File: config.mk
export PLATFORM = ihp-sg13g2
export DESIGN_NAME = hidden1_act_stream
export DESIGN_NICKNAME = d
export VERILOG_FILES = /design/src/rtl/hidden1_act_stream.sv
export SDC_FILE = /design/constraint.sdc
export NUM_CORES = 2
export LEC_CHECK = 0
export CAP_MARGIN = 25
export CORE_ASPECT_RATIO = 0.7
export CORE_MARGIN = 25
export CORE_UTILIZATION = 55
export DETAILED_ROUTE_END_ITERATION = 10
export DONT_BUFFER_PORTS = 1
export PLACE_DENSITY_LB_ADDON = 0.25
export SYNTH_ARGS = -nofsm -noshare
export SYNTH_HDL_FRONTEND = slang
export SYNTH_SLANG_ARGS = --single-unit
File: constraint.sdc
create_clock -name clk -period 3 [get_ports clk]
set_input_delay 0.9 -clock clk [delete_from_list [all_inputs] [get_ports clk]]
set_output_delay 0.9 -clock clk [all_outputs]
set_load 0.01 [all_outputs]
File: src/rtl/hidden1_act_stream.sv
// Captures a Hidden1 pre-activation vector, applies a piecewise-linear tanh and streams it out.
// Optional ACT_SAT_STATS_EN adds sat_count: clamped elements accepted in the current vector.
module hidden1_act_stream #(
  parameter int N_NODES   = 128,
  parameter int DATA_W    = 9,
  parameter int FRAC_BITS = 6,
  parameter int IDX_W     = 7
) (
  input  logic                        clk,
  input  logic                        rst_n,
`ifdef ACT_SAT_STATS_EN
  output logic [IDX_W:0]              sat_count,
`endif
  input  logic                        in_valid,
  output logic                        in_ready,
  input  logic [N_NODES*DATA_W-1:0]   in_vec,
  output logic                        out_valid,
  input  logic                        out_ready,
  output logic [DATA_W-1:0]           out_data,
  output logic [IDX_W-1:0]            out_idx,
  output logic                        out_last
);

  // state | meaning
  // IDLE  | waiting for a vector, in_ready high
  // RUN   | streaming buffered activations
  typedef enum logic {IDLE = 1'b0, RUN = 1'b1} state_t;

  localparam logic [DATA_W:0]   B_LO     = (DATA_W+1)'(1 << (FRAC_BITS-1));
  localparam logic [DATA_W:0]   B_HI     = (DATA_W+1)'(3 << (FRAC_BITS-1));
  localparam logic [DATA_W:0]   ONE      = (DATA_W+1)'(1 << FRAC_BITS);
  localparam logic [DATA_W:0]   M_HI     = (DATA_W+1)'(3 << (FRAC_BITS-2));
  localparam logic [DATA_W-1:0] ONE_W    = DATA_W'(1 << FRAC_BITS);
  localparam logic [IDX_W-1:0]  LAST_IDX = IDX_W'(N_NODES-1);

  // Unclamped magnitude; one extra bit so that |most negative| does not overflow.
  function automatic logic [DATA_W:0] act_mag(input logic [DATA_W-1:0] x);
    logic [DATA_W:0] a;
    a = x[DATA_W-1] ? ((DATA_W+1)'(0) - {x[DATA_W-1], x}) : {1'b0, x};
    if (a < B_LO)      return a;
    else if (a < B_HI) return B_LO + ((a - B_LO) >> 2);
    else               return M_HI + ((a - B_HI) >> 3);
  endfunction

  state_t              state_q, state_d;
  logic [IDX_W-1:0]    idx_q, idx_d, nxt_idx;
  logic                in_ready_q, in_ready_d;
  logic                out_valid_q, out_valid_d;
  logic                out_last_q, out_last_d;
  logic [DATA_W-1:0]   out_data_q;
  logic [DATA_W-1:0]   buf_q [N_NODES];

  logic                capture, accept, load, clamp;
  logic [DATA_W-1:0]   act_x, act_y, m_w;
  logic [DATA_W:0]     m_raw;

  assign capture = (state_q == IDLE) && in_valid && in_ready_q;
  assign accept  = out_valid_q && out_ready;
  assign nxt_idx = idx_q + IDX_W'(1);

  // Node 0 comes straight from in_vec so the first element is ready one clock after capture.
  always_comb begin
    act_x = (state_q == IDLE) ? in_vec[DATA_W-1:0] : buf_q[nxt_idx];
    m_raw = act_mag(act_x);
    clamp = m_raw > ONE;
    m_w   = clamp ? ONE_W : m_raw[DATA_W-1:0];
    act_y = act_x[DATA_W-1] ? -m_w : m_w;
  end

  always_comb begin
    state_d     = state_q;
    idx_d       = idx_q;
    in_ready_d  = in_ready_q;
    out_valid_d = out_valid_q;
    out_last_d  = out_last_q;
    load        = 1'b0;
    case (state_q)
      IDLE: begin
        in_ready_d = 1'b1;
        if (capture) begin
          state_d     = RUN;
          idx_d       = '0;
          load        = 1'b1;
          in_ready_d  = 1'b0;
          out_valid_d = 1'b1;
          out_last_d  = (N_NODES == 1);
        end
      end
      RUN: begin
        if (accept) begin
          if (out_last_q) begin
            state_d     = IDLE;
            out_valid_d = 1'b0;
            out_last_d  = 1'b0;
            in_ready_d  = 1'b1;
          end else begin
            idx_d      = nxt_idx;
            load       = 1'b1;
            out_last_d = (nxt_idx == LAST_IDX);
          end
        end
      end
      default: state_d = IDLE;
    endcase
  end

  always_ff @(posedge clk or negedge rst_n) begin
    if (!rst_n) begin
      state_q     <= IDLE;
      idx_q       <= '0;
      in_ready_q  <= 1'b0;
      out_valid_q <= 1'b0;
      out_last_q  <= 1'b0;
      out_data_q  <= '0;
      for (int i = 0; i < N_NODES; i++) buf_q[i] <= '0;
    end else begin
      state_q     <= state_d;
      idx_q       <= idx_d;
      in_ready_q  <= in_ready_d;
      out_valid_q <= out_valid_d;
      out_last_q  <= out_last_d;
      if (load) out_data_q <= act_y;
      if (capture) begin
        for (int i = 0; i < N_NODES; i++) buf_q[i] <= in_vec[i*DATA_W +: DATA_W];
      end
    end
  end

`ifdef ACT_SAT_STATS_EN
  logic              clamp_q;
  logic [IDX_W:0]    sat_q;

  always_ff @(posedge clk or negedge rst_n) begin
    if (!rst_n) begin
      clamp_q <= 1'b0;
      sat_q   <= '0;
    end else begin
      if (load) clamp_q <= clamp;
      if (capture)               sat_q <= '0;
      else if (accept && clamp_q) sat_q <= sat_q + (IDX_W+1)'(1);
    end
  end

  assign sat_count = sat_q;
`endif

  assign in_ready  = in_ready_q;
  assign out_valid = out_valid_q;
  assign out_last  = out_last_q;
  assign out_data  = out_data_q;
  assign out_idx   = idx_q;

endmodule

# After elaboration in Yosys (flattened, before gate mapping)
# Index checks and enable logic that the tools add are counted.
[op_classes]
addsub = 7
n_lt_le_gt_ge = 4
eq_ne = 5
n_mux = 31
bitwise = 2
n_reduce_logical = 7
[ops]
columns = ["cell", "count"]
rows = [
  ["binary-select mux 9 bit (select 7 bit)", 1],
  ["2-to-1 mux 9 bit", 6],
  ["2-to-1 mux 7 bit", 3],
  ["2-to-1 mux 10 bit", 2],
  ["case mux 7 bit (2 select lines)", 1],
  ["2-to-1 mux 1 bit", 13],
  ["greater-than comparator 10 x 7 -> 1 bit, second input constant", 1],
  ["less-than comparator 10 x 6 -> 1 bit, second input constant", 1],
  ["less-than comparator 10 x 7 -> 1 bit, second input constant", 1],
  ["case mux 1 bit (2 select lines)", 5],
  ["subtractor 1 x 9 -> 10 bit, first input constant", 1],
  ["subtractor 10 x 6 -> 10 bit, second input constant", 1],
  ["subtractor 10 x 7 -> 10 bit, second input constant", 1],
  ["adder 6 x 8 -> 9 bit, first input constant", 1],
  ["negator 9 bit", 1],
  ["adder 6 x 7 -> 8 bit, first input constant", 1],
  [">= comparator 8 bit, second input constant", 1],
  ["inverter 7 -> 8 bit", 1],
  ["adder 7 x 1 -> 7 bit, second input constant", 1],
  ["== test 7 bit, second input constant", 1],
  ["AND reduction 3 bit", 2],
  ["inequality test 2 x 1 -> 1 bit, second input constant", 2],
  ["inequality test 2 bit, second input constant", 2],
  ["AND reduction 2 bit", 2],
  ["2 further kinds", 4],
]
[word_totals]
regBits = 1172
input_bits = 1156
out_inout_bits = 19
wordCells = 190

# Depth between registers and ports, before layout
[depth]
word_depth = 16
mapped_depth = 24
ltp_nobuf = 14

# Least setup slack after synthesis
# Ideal clock, no wire load.
[synth_timing]
kind = "flip-flop to flip-flop"
start = "register idx_q[0], in the netlist out_idx[0]"
end = "register out_data_q[4], in the netlist out_data[4]"
setup_time_ps = 138
t_arrival_ps = 2574
required_time_ps = 2862
setup_slack_ps = 288
stages_incl_launch_ff = 22
n_path_buf = 7
synth_period_minus_slack_ps = 2712
path_cell_list = "dfrbpq_1 buf_16 nand3_1 buf_4 xnor2_1 buf_8 mux4_1 mux2_1 a221oi_1 nand3_1 and3_2 buf_4 nand3b_1 buf_4 and3_1 buf_4 nor2_2 and4_1 o21ai_1 buf_4 or2_1 a221oi_1"
[synth_via]
elab_chain_len = 16
elab_cells_between_ends = 20
classes_between = "add/sub (7); order compare (3); mux (9); bitwise (1)"
[synth_rtl]
columns = ["element", "line", "text"]
rows = [
  ["from (decl)", "46", "logic [IDX_W-1:0] idx_q, idx_d, nxt_idx;"],
  ["from (signal assigned)", "118", "idx_q <= idx_d;"],
  ["adder 7 x 1 -> 7 bit (*)", "59", "assign nxt_idx = idx_q + IDX_W'(1);"],
  ["inverter 7 -> 8 bit (implied by the code) (*)", "63", "act_x = (state_q == IDLE) ? in_vec[DATA_W-1:0] : buf_q[nxt_idx];"],
  ["binary-select mux 9 bit (select 7 bit) (*)", "63", ""],
  ["2-to-1 mux 9 bit (implied by the code) (*) (2 in a row)", "63", ""],
  ["2-to-1 mux 9 bit (*)", "63", ""],
  ["subtractor 1 x 9 -> 10 bit", "39", "a = x[DATA_W-1] ? ((DATA_W+1)'(0) - {x[DATA_W-1], x}) : {1'b0, x};"],
  ["2-to-1 mux 10 bit", "39", ""],
  ["subtractor 10 x 6 -> 10 bit or subtractor 10 x 7 -> 10 bit (tied branches)", "41, 42", ""],
  ["adder 6 x 8 -> 9 bit or adder 6 x 7 -> 8 bit (tied branches)", "41, 42", ""],
  ["2-to-1 mux 9 bit", "41", "else if (a < B_HI) return B_LO + ((a - B_LO) >> 2);"],
  ["2-to-1 mux 10 bit", "40", "if (a < B_LO) return a;"],
  ["greater-than comparator 10 x 7 -> 1 bit", "65", "clamp = m_raw > ONE;"],
  ["2-to-1 mux 9 bit", "66", "m_w = clamp ? ONE_W : m_raw[DATA_W-1:0];"],
  ["negator 9 bit", "67", "act_y = act_x[DATA_W-1] ? -m_w : m_w;"],
  ["2-to-1 mux 9 bit (*)", "67", ""],
  ["to (signal assigned)", "122", "if (load) out_data_q <= act_y;"],
  ["to (decl)", "50", "logic [DATA_W-1:0] out_data_q;"],
]
# Mark *: on every way between the ends. The rest lies on a longest branch, timed or not. The select of a mux whose other input is x is not followed.
# A chain may end at the register's enable or synchronous reset.

# Final worst setup path
[layout_timing]
start = "register idx_q[1], in the netlist out_idx[1]"
end = "register out_data_q[3], in the netlist out_data[3]"
# The elaborated chain is that of the path after synthesis.

==> results_dict.tcl <==
set metrics [dict create \
    status "finished, violations left" \
    violations "max-fanout violations, negative setup slack" \
    hpwl_mm 240 \
    drv_fanout 1 \
    ios 1175 \
    ys_types 37 \
    drv_cap 0 \
    netlist_top_cells_count "1299 x mux2_1, 1171 x dfrbpq_1, 197 x mux4_1" \
    diodes 0 \
    finalWorstSetupSlack_ns -0.134 \
    fin_crit_sh_pct 104 \
    grt_pass1_vias 38030 \
    grt_pass1_wl_mm 379 \
    die_area_mm2 0.229 \
    yosysTopAreaCell "dfrbpq_1" \
    tightest_slew_ns 0.454 \
    initial_utilization_pct 55.5 \
    layout-drive-gt1-share_pct 11.9 \
    ctsRootBufferMaster "buf_16" \
    dp.cells 4353 \
    synth-main-ff-cell "dfrbpq_1" \
    clock_path_buffers 4 \
    first_pass_iters 6 \
    p_total_mw 72.0 \
    die_h_um 408 \
    cp-start-kind "register" \
    fp.dieW_um 562 \
    htree_levels 5 \
    fin_worst_skew_ns 0.0219 \
    hold_viol 0 \
    clk_pin_slew_worst_paths_ns 0.03 \
    syn_to_final_growth_pct 14.5 \
    clk_latency_ns 0.44 \
    power_density_mw_per_mm2 624 \
    post-route-drc-count 0 \
    rows 94 \
    antenna_found_initial 0 \
    rsz0062_at_grt "yes" \
    avgSynthCellArea_um2 26.2 \
    vias 35885 \
    arrival_ns 3.42 \
    synth_area_mm2 0.101 \
    drt-wirelength-per-cell_um 62.7 \
    grt_start_max_net_pins 207 \
    gp_congestion 0.621 \
    synth_top_area_share_pct 56.9 \
    synth_nets 4999 \
    critPathMaxFanout 8 \
    slew-limit-headroom_pct 81.9 \
    yosysWarnings 1 \
    fmax_mhz 319 \
    io_buffers 0 \
    hold_buffers 0 \
    grt_util_all_layers_pct 15.6 \
    synth.most_common_cell "mux2_1" \
    routed_wl_mm 288 \
    clock_sinks 1171 \
    tap_cells 0 \
    synthCells 3843 \
    hp-class "reg2reg" \
    ys_seq_area_share_pct 56.9 \
    cts_tree "built" \
    fin_nets 5733 \
    fin_cells 4589 \
    fin_crit_ns 3.13 \
    grt-ovfl-total 0 \
    endpoint_kind "register" \
    core_area_mm2 0.181 \
    ant_nets 0 \
    ys_ff_latch 1171 \
    finalSetupViolations 3 \
    p_leak_nw 5190 \
    cts_made_buffers 196 \
    synth.area.top_cells "dfrbpq_1 57%, mux2_1 23%, mux4_1 7.5%" \
    maxSlewViolCount 0 \
    critPathRequiredTime_ns 3.29 \
    ir_drop_uv 17700 \
    vias_per_cell 7.82 \
    drt-initial-drc-count 2815 \
    crit_type "reg2reg" \
]
[metrics by stage]
step                instance area (um^2)  utilization (%)  TNS (ns)  hold slack (ns)  worst slack [ns]
global placement                  105000             57.8    -11.16            0.308            -0.252
CTS                               115000             63.2   -0.0210            0.316          -0.00951
floorplan                         101000                -         0            0.287             0.288
global route                      115000             63.6     -1.24            0.321            -0.305
detailed placement                105000             57.8    -28.33            0.309            -0.354
finish                            115000             63.6    -0.315            0.312            -0.134
[cell type report]
class	instances	area, um^2
repair buffers	873	9050
clock buffers	210	9530
inverters	61	339
fillers	7895	66100
multi-input cells	2274	39100
flip-flops and latches	1171	57400
[sequential cells by signal (all words and copies together), names as in the netlist]
name       cells
buf_q       1152
out_data       8
out_idx        7
in_ready       1
out_last       1
out_valid      1
state_q        1
[logic make-up (layout without fill, tap and decap cells)]
| kind of cell | after synthesis | count (layout) | synth area share (%) |
|---|---|---|---|
| multiplexers | 1496 | 1496 | 30.8 |
| flip-flops | 1171 | 1171 | 56.9 |
| buffers and inverters | 398 | 1144 | 4.42 |
| AO/OA/AOI/OAI | 393 | 393 | 4.24 |
| AND/OR/NAND/NOR | 375 | 375 | 3.42 |
| XOR/XNOR | 10 | 10 | 0.144 |
[per-layer routing]
metal / wire length (um) / vias to the layer above / track usage (%)
Metal5: 1000 / - / 0.158
Metal4: 7540 / 51 / 0.336
Metal3: 142000 / 893 / 27.9
Metal2: 138000 / 18070 / 34.5
Metal1: - / 16871 / -
[where the power goes]
group | internal, mW | switching, mW
registers | 31.8 | 2.97
logic | 12.3 | 9.82
clock network | 10.2 | 4.94
total | 54.2 | 17.7
[critical path: stages, from the launching register on]
cell and delay, ns:
dfrbpq_2 0.21, buf_16 0.10, buf_16 0.08, buf_8 0.09, buf_8 0.09, buf_1 0.12, mux4_1 0.31, nand2_1 0.08
nand4_1 0.16, buf_2 0.14, nand4_1 0.09, nand4_1 0.19, nor4_2 0.17, nand3b_1 0.19, buf_2 0.13, and2_1 0.07
o21ai_1 0.11, nand4_1 0.20, o21ai_1 0.17, buf_1 0.13, a21oi_2 0.07, nor3_2 0.10
[placed cells by master, fill, tap and decap left out, types with 4 or more instances in the layout]
master and count:
a21o_1 36, a21oi_1 80, a21oi_2 4, a221oi_1 70, a22oi_1 102, and2_1 25
and3_1 5, and3_2 4, buf_1 580, buf_16 228, buf_2 134, buf_4 57
buf_8 84, dfrbpq_1 1168, inv_1 59, mux2_1 1296, mux4_1 197, nand2_1 61
nand2b_1 31, nand3_1 46, nand3b_1 21, nand4_1 16, nor2_1 59, nor2_2 5
nor2b_1 29, nor3_1 24, nor3_2 4, nor4_2 5, o21ai_1 98, or2_1 7
or3_1 15, xnor2_1 6, xor2_1 4
[what timing repair did]
action	CTS	global route
setup buffers	12	21
gates resized for setup	28	76
endpoints found under the hold margin	0	0
pin swaps	17	47
setup endpoints to repair	6	14
[final timing paths]
kind                       slack [ns]  cells past startpoint   startpoint     endpoint
max                             -0.13                     21   out_idx[1]  out_data[3]
min                              0.31                      1  buf_q[1002]  buf_q[1002]
max reg2reg                     -0.13                     21   out_idx[1]  out_data[3]
min reg2reg                      0.31                      1  buf_q[1002]  buf_q[1002]
max in group asynchronous        0.48                      9        rst_n  buf_q[1041]
min in group asynchronous        0.63                      0        rst_n   buf_q[975]
No activity file was read; power rests on OpenSTA's default activity.
